--- config.mk ---
export PLATFORM = ihp-sg13g2
export DESIGN_NAME = fetch_unit
export DESIGN_NICKNAME = d
export VERILOG_FILES = /design/src/rtl/fetch_unit_pkg.sv /design/src/rtl/fetch_hold_buf.sv /design/src/rtl/fetch_unit.sv
export SDC_FILE = /design/constraint.sdc
export NUM_CORES = 1
export LEC_CHECK = 0
export ABC_AREA = 1
export BUFFER_PORTS_ARGS = -buffer_cell sg13g2_buf_2
export CORE_ASPECT_RATIO = 1.1
export CORE_MARGIN = 18
export CORE_UTILIZATION = 25
export CTS_CLUSTER_DIAMETER = 150
export DETAILED_ROUTE_END_ITERATION = 12
export GPL_ROUTABILITY_DRIVEN = 0
export MAX_ROUTING_LAYER = Metal4
export PLACE_DENSITY = 0.5
export REMOVE_ABC_BUFFERS = 1
export SETUP_SLACK_MARGIN = 0.5
export SLEW_MARGIN = 20
export SYNTH_ARGS = -nofsm -noshare
export SYNTH_HDL_FRONTEND = slang
export SYNTH_SLANG_ARGS = --single-unit
--- constraint.sdc ---
create_clock -name clk -period 5.2 [get_ports clk]
set_input_delay 0.26 -clock clk [delete_from_list [all_inputs] [get_ports clk]]
set_output_delay 0.26 -clock clk [all_outputs]
set_load 0.03 [all_outputs]
--- src/rtl/fetch_unit_pkg.sv ---
// Shared fetch-stage definitions.
//   INSTR_W          : instruction / address width
//   PC_STEP          : sequential fetch increment
//   DEFAULT_RESET_PC : default first fetch address after reset
//   fetch_state_e    : fetch FSM state encoding
package fetch_unit_pkg;

  localparam int unsigned INSTR_W          = 32;
  localparam logic [31:0] PC_STEP          = 32'd4;
  localparam logic [31:0] DEFAULT_RESET_PC = 32'h0000_0000;

  typedef enum logic [1:0] {
    StIdle,
    StFetch,
    StHold,
    StDiscard
  } fetch_state_e;

endpackage

--- src/rtl/fetch_hold_buf.sv ---
// One-entry hold buffer that parks a fetched instruction while the pipeline is frozen.
// Ports:
//   clk, rst               : clock, asynchronous active-high reset
//   load                   : capture load_instr / load_pc4 and mark full
//   clear                  : empty the buffer (wins over load)
//   load_instr, load_pc4   : data to capture
//   buf_instr, buf_pc4     : stored instruction and its fetch address + 4
//   buf_full               : buffer holds a valid entry
module fetch_hold_buf
  import fetch_unit_pkg::*;
(
  input  logic               clk,
  input  logic               rst,
  input  logic               load,
  input  logic               clear,
  input  logic [INSTR_W-1:0] load_instr,
  input  logic [31:0]        load_pc4,
  output logic [INSTR_W-1:0] buf_instr,
  output logic [31:0]        buf_pc4,
  output logic               buf_full
);

  logic [INSTR_W-1:0] instr_q;
  logic [31:0]        pc4_q;
  logic               full_q;

  always_ff @(posedge clk or posedge rst) begin
    if (rst) begin
      instr_q <= '0;
      pc4_q   <= '0;
      full_q  <= 1'b0;
    end else if (clear) begin
      full_q  <= 1'b0;
    end else if (load) begin
      instr_q <= load_instr;
      pc4_q   <= load_pc4;
      full_q  <= 1'b1;
    end
  end

  assign buf_instr = instr_q;
  assign buf_pc4   = pc4_q;
  assign buf_full  = full_q;

endmodule

--- src/rtl/fetch_unit.sv ---
// Instruction-fetch stage with a request/acknowledge port to variable-latency memory.
// Presents pc (fetch address + 4) / instruction / valid to the IF/ID register, honouring
// freeze (stall) and branch_taken (redirect).
// Ports:
//   clk, rst                 : clock, asynchronous active-high reset
//   freeze                   : downstream stall, output not consumed this cycle
//   branch_taken, branch_addr: redirect fetch; current output is flushed downstream
//   imem_req, imem_addr      : memory request and address (stable while req is high)
//   imem_ack, imem_rdata     : memory response, data valid with ack
//   pc, instruction, valid   : presented fetch result
module fetch_unit
  import fetch_unit_pkg::*;
#(
  parameter logic [31:0] RESET_PC = DEFAULT_RESET_PC
) (
  input  logic               clk,
  input  logic               rst,
  input  logic               freeze,
  input  logic               branch_taken,
  input  logic [31:0]        branch_addr,
  output logic               imem_req,
  output logic [31:0]        imem_addr,
  input  logic               imem_ack,
  input  logic [INSTR_W-1:0] imem_rdata,
  output logic [31:0]        pc,
  output logic [INSTR_W-1:0] instruction,
  output logic               valid
);

  fetch_state_e state_q, state_d;
  logic [31:0]  req_addr_q, req_addr_d;
  logic [31:0]  target_q, target_d;
  logic [31:0]  req_pc4;

  logic               buf_load, buf_clear, buf_full;
  logic [INSTR_W-1:0] buf_instr;
  logic [31:0]        buf_pc4;

  // Wraps modulo 2^32.
  assign req_pc4 = req_addr_q + PC_STEP;

  fetch_hold_buf u_hold_buf (
    .clk        (clk),
    .rst        (rst),
    .load       (buf_load),
    .clear      (buf_clear),
    .load_instr (imem_rdata),
    .load_pc4   (req_pc4),
    .buf_instr  (buf_instr),
    .buf_pc4    (buf_pc4),
    .buf_full   (buf_full)
  );

  always_ff @(posedge clk or posedge rst) begin
    if (rst) begin
      state_q    <= StIdle;
      req_addr_q <= RESET_PC;
      target_q   <= '0;
    end else begin
      state_q    <= state_d;
      req_addr_q <= req_addr_d;
      target_q   <= target_d;
    end
  end

  always_comb begin
    state_d    = state_q;
    req_addr_d = req_addr_q;
    target_d   = target_q;
    buf_load   = 1'b0;
    buf_clear  = 1'b0;
    if (branch_taken) begin
      buf_clear = 1'b1;
      // An un-acked request cannot be withdrawn; wait out its ack before redirecting.
      if ((state_q == StFetch || state_q == StDiscard) && !imem_ack) begin
        state_d  = StDiscard;
        target_d = branch_addr;
      end else begin
        req_addr_d = branch_addr;
        state_d    = StFetch;
      end
    end else begin
      case (state_q)
        StIdle: state_d = StFetch;
        StFetch: begin
          if (imem_ack) begin
            req_addr_d = req_pc4;
            if (freeze) begin
              buf_load = 1'b1;
              state_d  = StHold;
            end
          end
        end
        StHold: begin
          if (!freeze) begin
            buf_clear = 1'b1;
            state_d   = StFetch;
          end
        end
        StDiscard: begin
          if (imem_ack) begin
            req_addr_d = target_q;
            state_d    = StFetch;
          end
        end
        default: state_d = StIdle;
      endcase
    end
  end

  assign imem_req  = (state_q == StFetch) || (state_q == StDiscard);
  assign imem_addr = req_addr_q;

  always_comb begin
    valid       = 1'b0;
    pc          = '0;
    instruction = '0;
    if (state_q == StFetch && imem_ack) begin
      valid       = 1'b1;
      pc          = req_pc4;
      instruction = imem_rdata;
    end else if (state_q == StHold) begin
      valid       = buf_full;
      pc          = buf_pc4;
      instruction = buf_instr;
    end
  end

endmodule

--- ihp-sg13g2_excerpts/config.mk ---
# Excerpt of ihp-sg13g2/config.mk
# A value set with ?= is a default, which the design's own settings replace.
export DONT_USE_CELLS += \
sg13g2_lgcp_1 \
sg13g2_sighold \
sg13g2_slgcp_1 \
sg13g2_dfrbp_2
export CORE_MARGIN ?= 17.5
export PLACE_DENSITY ?= 0.65
export MIN_ROUTING_LAYER    ?= Metal2
export MAX_ROUTING_LAYER    ?= Metal5
--- ihp-sg13g2_excerpts/tech.lef ---
# Excerpt of ihp-sg13g2/lef/sg13g2_tech.lef
LAYER Metal2
  TYPE ROUTING ;
  DIRECTION VERTICAL ;
  PITCH 0.48 ;
  WIDTH 0.20 ;
END Metal2
LAYER Metal3
  TYPE ROUTING ;
  DIRECTION HORIZONTAL ;
  PITCH 0.42 ;
  WIDTH 0.20 ;
END Metal3
LAYER Metal4
  TYPE ROUTING ;
  DIRECTION VERTICAL ;
  PITCH 0.48 ;
  WIDTH 0.20 ;
END Metal4
LAYER Metal5
  TYPE ROUTING ;
  DIRECTION HORIZONTAL ;
  PITCH 0.42 ;
  WIDTH 0.20 ;
END Metal5
# Excerpt of ihp-sg13g2/lef/sg13g2_stdcell.lef
SITE CoreSite
  CLASS CORE ;
  SIZE 0.48 BY 3.78 ;
END CoreSite
--- ihp-sg13g2_excerpts/setRC.tcl ---
# Excerpt of ihp-sg13g2/setRC.tcl
# Resistance in kohm and capacitance in pF, per um of wire. Final timing uses extracted values instead.
set_layer_rc -layer Metal2 -resistance 2.53519E-03 -capacitance 1.69121E-04
set_layer_rc -layer Metal3 -resistance 1.54329E-03 -capacitance 1.82832E-04
set_layer_rc -layer Metal4 -resistance 6.31424E-04 -capacitance 1.66454E-04
set_layer_rc -layer Metal5 -resistance 6.84051E-04 -capacitance 8.57431E-05
set_wire_rc -signal -resistance 2.07259E-03 -capacitance 1.73072E-04
set_wire_rc -clock -resistance 2.48603E-03 -capacitance 1.44812E-04
--- ihp-sg13g2_excerpts/cells.lib ---
/* Parts of the Liberty data used for synthesis and timing (excerpt, values as in the source).
   Cells: for some kinds of gate, the type with the most instances after synthesis of the first run.
   Some cells of the worst setup path after synthesis of the first run are included. Delay tables
   are given for some arcs of that path, cut to the rows and columns near its slews and loads. Where
   several tables fit an arc's edges, the slowest sets its delay; tables that set no delay on this
   path are left out. Everything else is left out. */
/* ihp-sg13g2/lib/sg13g2_stdcell_typ_1p20V_25C.lib */
library (sg13g2_stdcell_typ_1p20V_25C) {
  delay_model : table_lookup;
  capacitive_load_unit (1,pf);
  leakage_power_unit : "1pW";
  time_unit : "1ns";
  voltage_unit : "1V";
  nom_temperature : 25;
  nom_voltage : 1.2;
  operating_conditions (sg13g2_stdcell_typ_1p20V_25C) {
    process : 1;
    temperature : 25;
    voltage : 1.2;
  }
  lu_table_template (TIMING_DELAY_7x7ds1) {
    variable_1 : input_net_transition;
    variable_2 : total_output_net_capacitance;
  }
  cell (sg13g2_dfrbpq_1) {
    area : 48.9888;
    cell_leakage_power : 510.516;
    pin (Q) {
      direction : "output";
      function : "IQ";
      timing () {
        related_pin : "CLK";
        timing_sense : non_unate;
        timing_type : rising_edge;
        cell_rise (TIMING_DELAY_7x7ds1) {
          index_1 ("0.0186, 0.0966");
          index_2 ("0.0234, 0.039, 0.0648");
          values ( \
            "0.221556, 0.264872, 0.336742", \
            "0.259702, 0.303134, 0.374646" \
          );
        }
      }
    }
    pin (CLK) {
      direction : "input";
      capacitance : 0.00276968;
    }
    pin (D) {
      direction : "input";
      capacitance : 0.00141962;
    }
    pin (RESET_B) {
      direction : "input";
      capacitance : 0.00508666;
    }
    ff (IQ,IQN) {
      clear : "RESET_B'";
      clocked_on : "CLK";
      next_state : "D";
    }
  }
  cell (sg13g2_nand2_1) {
    area : 7.2576;
    cell_leakage_power : 81.2456;
    pin (Y) {
      direction : "output";
      function : "!(A*B)";
    }
    pin (A) {
      direction : "input";
      capacitance : 0.00288593;
    }
    pin (B) {
      direction : "input";
      capacitance : 0.00297812;
    }
  }
  cell (sg13g2_nand3_1) {
    area : 9.072;
    pin (Y) {
      direction : "output";
      function : "!(A*B*C)";
      timing () {
        related_pin : "A";
        timing_sense : negative_unate;
        timing_type : combinational;
        cell_rise (TIMING_DELAY_7x7ds1) {
          index_1 ("0.0186, 0.0966");
          index_2 ("0.001, 0.0234");
          values ( \
            "0.0256186, 0.0893872", \
            "0.0492942, 0.132368" \
          );
        }
      }
    }
    pin (A) {
      direction : "input";
      capacitance : 0.00287977;
    }
    pin (B) {
      direction : "input";
      capacitance : 0.00300949;
    }
    pin (C) {
      direction : "input";
      capacitance : 0.00297917;
    }
  }
  cell (sg13g2_nor3_2) {
    area : 16.3296;
    pin (Y) {
      direction : "output";
      function : "!(A+B+C)";
      timing () {
        related_pin : "C";
        timing_sense : negative_unate;
        timing_type : combinational;
        cell_rise (TIMING_DELAY_7x7ds1) {
          index_1 ("0.0186, 0.0966, 0.174, 0.3294");
          index_2 ("0.001, 0.0468");
          values ( \
            "0.0462979, 0.253526", \
            "0.0695274, 0.282839", \
            "0.0837911, 0.313448", \
            "0.103388, 0.372808" \
          );
        }
      }
    }
    pin (A) {
      direction : "input";
      capacitance : 0.00575969;
    }
    pin (B) {
      direction : "input";
      capacitance : 0.0057518;
    }
    pin (C) {
      direction : "input";
      capacitance : 0.00557185;
    }
  }
  cell (sg13g2_o21ai_1) {
    area : 9.072;
    cell_leakage_power : 126.64;
    pin (Y) {
      direction : "output";
      function : "!((A1+A2)*B1)";
      timing () {
        related_pin : "B1";
        timing_sense : negative_unate;
        timing_type : combinational;
        when : "(!A1 * A2)";
        cell_fall (TIMING_DELAY_7x7ds1) {
          index_1 ("0.0186, 0.0966, 0.174");
          index_2 ("0.0234, 0.039");
          values ( \
            "0.125421, 0.189685", \
            "0.164905, 0.230136", \
            "0.198658, 0.268314" \
          );
        }
      }
    }
    pin (A1) {
      direction : "input";
      capacitance : 0.00337155;
    }
    pin (A2) {
      direction : "input";
      capacitance : 0.0033406;
    }
    pin (B1) {
      direction : "input";
      capacitance : 0.00320963;
    }
  }
}
* Use of the excerpt's cells after synthesis of the first run
** Cells by type
- o21ai_1 :: number 187, area of all instances 1696.5 sq um
- nand2_1 :: number 175, area of all instances 1270.1 sq um
- dfrbpq_1 :: number 131, area of all instances 6417.5 sq um
- nand3_1 :: number 15, area of all instances 136.1 sq um
- nor3_2 :: number 5, area of all instances 81.6 sq um
- types not in the excerpt (19) :: number 343, area of all instances 2875.3 sq um
- total :: number 856, area of all instances 12477.1 sq um

* Cell delays on the worst setup path before layout of the first run
No wires, ideal clock.
** Launch
- Path type :: register to output
- Clock arrival at the launching flip-flop :: 0.0000 ns
** Arc by arc
- dfrbpq_1 :: timing arc CLK->Q, transitions rise->rise, slew at the input 0.0000 ns, load 0.0387 pF, arc delay 0.2549 ns
- buf_8 :: timing arc A->X, transitions rise->rise, slew at the input 0.1644 ns, load 0.0243 pF, arc delay 0.1247 ns
- nand2_2 :: timing arc A->Y, transitions rise->fall, slew at the input 0.0324 ns, load 0.0136 pF, arc delay 0.0602 ns
- nor3_2 :: timing arc C->Y, transitions fall->rise, slew at the input 0.0704 ns, load 0.0109 pF, arc delay 0.1075 ns
- nand4_1 :: timing arc A->Y, transitions rise->fall, slew at the input 0.1106 ns, load 0.0159 pF, arc delay 0.2119 ns
- nor3_2 :: timing arc C->Y, transitions fall->rise, slew at the input 0.2140 ns, load 0.0136 pF, arc delay 0.1546 ns
- nand4_1 :: timing arc A->Y, transitions rise->fall, slew at the input 0.1453 ns, load 0.0159 pF, arc delay 0.2246 ns
- nor3_2 :: timing arc C->Y, transitions fall->rise, slew at the input 0.2161 ns, load 0.0136 pF, arc delay 0.1550 ns
- nand4_1 :: timing arc A->Y, transitions rise->fall, slew at the input 0.1456 ns, load 0.0036 pF, arc delay 0.1172 ns
- buf_4 :: timing arc A->X, transitions fall->fall, slew at the input 0.0960 ns, load 0.0186 pF, arc delay 0.1120 ns
- nor3_2 :: timing arc C->Y, transitions fall->rise, slew at the input 0.0316 ns, load 0.0110 pF, arc delay 0.0957 ns
- nand4_1 :: timing arc A->Y, transitions rise->fall, slew at the input 0.1088 ns, load 0.0164 pF, arc delay 0.2162 ns
- nor3_2 :: timing arc C->Y, transitions fall->rise, slew at the input 0.2222 ns, load 0.0226 pF, arc delay 0.2040 ns
- nand3_1 :: timing arc A->Y, transitions rise->fall, slew at the input 0.1979 ns, load 0.0134 pF, arc delay 0.1843 ns
- nand2b_1 :: timing arc A_N->Y, transitions fall->fall, slew at the input 0.1565 ns, load 0.0057 pF, arc delay 0.1306 ns
- nand3_1 :: timing arc A->Y, transitions fall->rise, slew at the input 0.0646 ns, load 0.0033 pF, arc delay 0.0473 ns
- o21ai_1 :: timing arc B1->Y, transitions rise->fall, slew at the input 0.0408 ns, load 0.0300 pF, arc delay 0.1640 ns
** End of the path
- Arrival :: 2.5646 ns
- Data required time :: 4.9400 ns
- Slack :: 2.3754 ns

==> metrics.yaml, run 1 <==
cp_common_cell: "nor3_2"
startpoint_type: "flop"
synth_comb_area_leader: "compound AO/OA/AOI/OAI gates"
clk_path_buf_depth: 3
clock_sinks: 131
die-area_sq_mm: 0.0673
maxSlewHeadroom_pct: 78.8
antenna_found_initial: 0
drc_errors: 0
p_sw_share_pct: 26.3
grt_pass1_wl_um: 47700
critPathArrivalTime_ns: 3.80
hpwl_um: 25400
setup_tns_ns: 0
coreArea_sq_mm: 0.0490
cts.repair.resized: 0
grt_pass1_vias: 6775
cp-end-kind: "primary output"
hold_viol_final: 0
die_width_um: 249
area_growth_pct: 26.1
power.density_mw_per_mm2: 266
io_buffers: 166
status: "finished with violations"
max_freq_ghz: 0.246
htree_levels: 5
tapCellCount: 0
track_usage_pct: 8.66
fillers: 3298
synth.area.mux_share_pct: 2.47
clk_latency_ns: 0.37
slowest_stage: "nor3_2"
p_sw_w: 0.00110
synthSimpleGateAreaFrac_pct: 14.5
drive_above_1_share_pct: 20.3
root_buffer: "buf_8"
ant_nets: 0
worstSetupPathType: "reg -> out"
grt-ovfl-total: 0
cp_cell_sequence: "nand2_2, nor3_2, nand4_1, nor3_2, nand4_1, nor3_2, nand4_1, nor3_2, nand4_1, nor3_2, nand3_1, nand2_1, nand3_1, o21ai_1, buf_2"
power.internal_w: 0.00308
hp-class: "in -> reg"
first_pass_iters: 4
final_common_cell: "o21ai_1"
cts_tree: "built"
syn_area_sq_mm: 0.0125
seq_area_sq_mm: 0.00642
nets: 1178
synth.area.top_cells: "dfrbpq_1 (51%), o21ai_1 (14%), nand2_1 (10%)"
yosys.cell_types.count: 24
final_cell_mix: "o21ai_1 (187), nand2_1 (175), buf_2 (166)"
totalWireLength_um: 31700
failed_checks: "max-fanout violations"
synth.avg_cell_area_sq_um: 14.6
fin_total_pwr_w: 0.00418
io_pins: 167
finalSetupViolCount: 0
fp.dieH_um: 270
synth.largest_area_cell: "dfrbpq_1"
p_leak_nw: 2160
finalCriticalPeriod_ns: 4.06
synth-xor-area-share_pct: 1.98
p_seq_share_pct: 46.9
p_comb_share_pct: 22.4
skew_ns: 0.00552
grt_max_degree: 17
ys_seq_area_share_pct: 51.4
multiInputGateArea_sq_mm: 0.00492
crit_family: "simple AND/OR/NAND/NOR gates"
wl_per_cell_um: 28.6
grt_setup_unrepaired: "false"
synth_top_area_share_pct: 51.4
syn_inst: 856
crit_fanout: 7
yosys_warnings: 1
ir_drop_mv: 3.30
synth-compound-area-share_pct: 20.5
pwr-share-clk_pct: 30.7
whs_ns: 0.0741
crit_path_max_incr_delay_ns: 0.36
crit_buf_inv: 1
required_ns: 4.94
synth_seq_cells: 131
vias: 6268
vias_per_cell: 5.65
post-route-period-util_pct: 78.0
antennaDiodeCount: 0
worst_pin_slew_ns: 0.532
slew_violations: 0
cts_buffers: 49
first_iter_violations: 272
ctsHoldBuffers: 0
postCtsSetupBuffers: 0
metal3_length_um: 15300
clk_pin_slew_worst_paths_ns: 0.03
wl_metal4_um: 376
rows: 61
fin_util_pct: 32.1
drv_fanout: 1
initial_core_util_pct: 25.4
wl_metal2_um: 16100
maxCapViolCount: 0
-- through the flow --
stage	instances	cell area [sq um]	setup slack, ns
CTS	1110	15700	1.10
floorplan	799	12000	1.14
global placement	1058	14200	1.64
detailed placement	1058	14200	1.52
global route	1110	15700	0.590
finish	1110	15700	1.14
-- cells in the mapped netlist --
cell	instances
and2_1	3
buf_2	3
buf_8	1
a21oi_2	2
nor2_1	17
o21ai_1	187
nand3_1	15
xor2_1	1
nor4_1	1
a21oi_1	62
xnor2_1	16
mux2_1	17
buf_1	52
nand2_2	3
buf_4	1
nand4_1	5
a22oi_1	13
inv_1	128
nor3_2	5
a21o_1	10
nor2b_1	6
nand2_1	175
nand2b_1	2
dfrbpq_1	131
-- power by group through the flow --
stage / registers (W) / clock network, W / logic, W
floorplan: 0.00203 / 0 / 0.000537
global placement: 0.00197 / 0 / 0.000950
finish: 0.00196 / 0.00128 / 0.000935
CTS: 0.00196 / 0.00130 / 0.000954
global route: 0.00199 / 0.00135 / 0.00105
detailed placement: 0.00197 / 0 / 0.000950
-- registers in the layout, summed over array words and instances, names as in the netlist --
register,count
target_q,32
u_hold_buf.buf_pc4,32
u_hold_buf.buf_full,1
u_hold_buf.buf_instr,32
state_q,2
imem_addr,32
-- cells by family after synthesis --
logic type / after synthesis
AO/OA/AOI/OAI: 274
buffers and inverters: 185
AND/OR/NAND/NOR: 232
XOR/XNOR: 17
multiplexers: 17
flip-flops: 131
-- routing by layer --
metal | GRT usage (%) | vias up | part of all wire, %
Metal5 | - | - | 0
Metal4 | 0.0966 | 0 | 1.2
Metal3 | 10.8 | 52 | 48
Metal2 | 14.5 | 2831 | 51
Metal1 | - | 3385 | -
-- final timing paths --
kind                                        from                       to  slack, ns  cells past startpoint
setup reg to reg                    imem_addr[2]            imem_addr[30]       1.81                     15
setup / recovery                    imem_addr[2]                   pc[31]       1.14                     15
hold / removal                     imem_rdata[2]  u_hold_buf.buf_instr[2]       0.07                      3
hold reg to reg            u_hold_buf.buf_pc4[9]    u_hold_buf.buf_pc4[9]       0.29                      2
min in group asynchronous                    rst  u_hold_buf.buf_instr[2]       0.27                      2
max in group asynchronous                    rst             target_q[16]       3.86                      6
-- worst reg2reg max path: stages, from the launching register on --
cell,delay [ns]
dfrbpq_1,0.26
nand2_2,0.11
nor3_2,0.14
nand4_1,0.31
nor3_2,0.19
nand4_1,0.30
nor3_2,0.20
nand4_1,0.33
nor3_2,0.18
nand4_1,0.33
nor3_2,0.36
nand3_1,0.27
nand2_2,0.10
nand2_1,0.08
nand2_2,0.04
a21oi_2,0.05
-- layout make-up --
cell class,instances,share of cell area (%)
clock buffer,49,9.56
clock inverter,3,0.104
inverter,128,4.43
multi-input combinational,540,31.3
sequential,131,40.8
timing repair buffer,259,13.9
No activity file was read; power rests on OpenSTA's default activity.
==> run 2, diff against run 1 <==
==> constraint.sdc (replaced) <==
create_clock -name clk -period 3.97 [get_ports clk]
set_input_delay 0.1985 -clock clk [delete_from_list [all_inputs] [get_ports clk]]
set_output_delay 0.1985 -clock clk [all_outputs]
set_load 0.03 [all_outputs]
==> run 2 against run 1 <==
Against the previous run: flip-flop and latch count unchanged; critical endpoint is now pc[30]; total power increased by 32%; the flow still finishes with violations (max-fanout violations); critical path type unchanged; cell count rose by 3.8%.
==> metrics.yaml, run 2 (same netlist as run 1, synthesis figures left out) <==
finalCriticalPeriod_ns: 3.15
grt-ovfl-total: 0
io_buffers: 166
grt_pass1_vias: 6817
crit_family: "simple AND/OR/NAND/NOR gates"
nets: 1220
reg2reg_depth: 21
timing.rr.start: "imem_addr[3]"
worst_pin_slew_ns: 0.629
drv_fanout: 1
final_common_cell: "o21ai_1"
slowest_stage: "dfrbpq_1"
ir_drop_mv: 5.64
status: "finished with violations"
initial_core_util_pct: 25.4
antennaDiodeCount: 0
max_freq_ghz: 0.318
crit_path_max_incr_delay_ns: 0.22
power.density_mw_per_mm2: 338
crit_fanout: 6
top_usage_layer: "Metal2"
post-route-period-util_pct: 79.3
fin_util_pct: 33.3
first_pass_iters: 4
vias: 6469
maxSlewHeadroom_pct: 74.9
slew_violations: 0
path_depth: 20
grt_use_metal3_pct: 11.0
skew_ns: 0.00512
hold_viol_final: 0
use_metal4_pct: 0
critPathArrivalTime_ns: 2.95
clk_pin_slew_worst_paths_ns: 0.03
drc_errors: 0
clock_sinks: 131
grt_pass1_wl_um: 48600
cp_common_cell: "nor3_2"
grt_max_degree: 17
drive_above_1_share_pct: 20.1
ant_nets: 0
setup_ws_ns: 0.821
die-area_sq_mm: 0.0673
maxCapViolCount: 0
cp-end-kind: "primary output"
min_from: "imem_rdata[1]"
htree_levels: 5
wl_per_cell_um: 28.3
rows: 61
cp_cell_sequence: "nand2_2, nor3_2, nand4_1, buf_4, nor3_2, nand4_1, buf_2, nor3_2, nand4_1, buf_2, nor3_2, nand4_1, buf_2, nor3_2, buf_8, nand3_1, nand2_1, nand2_2, o21ai_1, buf_2"
tapCellCount: 0
r2r-end: "imem_addr[30]"
clk_latency_ns: 0.37
clk_path_buf_depth: 3
grt_setup_unrepaired: "false"
fillers: 3320
first_iter_violations: 232
final_cell_mix: "o21ai_1 (187), nand2_1 (175), buf_2 (169)"
ff2ff_setup_slack_ns: 1.30
required_ns: 3.77
finalSetupViolCount: 0
grtUsagemetal2_pct: 15.0
coreArea_sq_mm: 0.0490
fp.dieH_um: 270
min_path_cells: 3
area_growth_pct: 30.8
cts_tree: "built"
p_leak_nw: 2130
hp-class: "in -> reg"
totalWireLength_um: 32600
track_usage_pct: 8.86
antenna_found_initial: 0
hold_end: "u_hold_buf.buf_instr[1]"
vias_per_cell: 5.62
detailedPlace.worstSlack_ns: 0.298
failed_checks: "max-fanout violations"
io_pins: 167
cts_buffers: 49
die_width_um: 249
hpwl_um: 25300
crit_buf_inv: 6
worstSetupPathType: "reg -> out"
startpoint_type: "flop"
root_buffer: "buf_8"
[run 2: where the power goes]
| part | switching, W | internal (W) | total, W |
|---|---|---|---|
| combinational | 0.000814 | 0.000435 | 0.00125 |
| clock | 0.000504 | 0.00119 | 0.00170 |
| sequential | 0.000149 | 0.00242 | 0.00257 |
[run 2: area by class of cell]
type                            instances  area [sq um]  share of cell area (%)
Clock buffer                           49          1500                    9.22
Clock inverter                          3          16.3                   0.100
Inverter                              128           697                    4.27
Multi-Input combinational cell        540          4920                    30.2
Sequential cell                       131          6420                    39.3
Timing Repair Buffer                  301          2760                    16.9
[run 2: metrics by stage]
stage               TNS (ns)  instances  total power, W  area (sq um)  hold slack, ns
floorplan              -1.18        799         0.00336         12000           0.268
global placement           0       1056         0.00382         14200           0.277
detailed placement         0       1056         0.00383         14200           0.282
CTS                        0       1141         0.00555         16200         0.00114
global route               0       1152         0.00580         16300        0.000896
finish                     0       1152         0.00552         16300          0.0191
[run 2: repair_timing]
item | in CTS | in global routing
pin swaps | 4 | 7
setup buffers | 7 | 10
hold buffers | 26 | 1
endpoints found under the hold margin | 26 | 1
gates resized for setup | 0 | 2
endpoints found under the setup margin | 7 | 8
[run 2: metal layers]
metal | wire [um] | up-vias
Metal5 | 0 | -
Metal3 | 15500 | 48
Metal4 | 309 | 0
Metal2 | 16700 | 2946
Metal1 | - | 3475
[run 2: worst register-to-register path: cells and delay by family (launching register included)]
kind                   cells  stage delay, ns
AND/OR/NAND/NOR           14            1.65
buffers and inverters      6            0.63
flip-flops                 1            0.22
AO/OA/AOI/OAI              1            0.05
[run 2: worst max-delay path by stage]
| stage | startpoint | endpoint | slack, ns |
|---|---|---|---|
| 3_5_place_dp | imem_addr[2] | pc[31] | 0.30 |
| 5_1_grt | imem_addr[3] | pc[30] | 0.49 |
| 3_3_place_gp | imem_addr[2] | pc[31] | 0.44 |
| 2_1_floorplan | state_q[0] | u_hold_buf.buf_pc4[31] | -0.09 |
| 4_1_cts | imem_addr[2] | pc[31] | 0.54 |
| 6_report | imem_addr[3] | pc[30] | 0.82 |
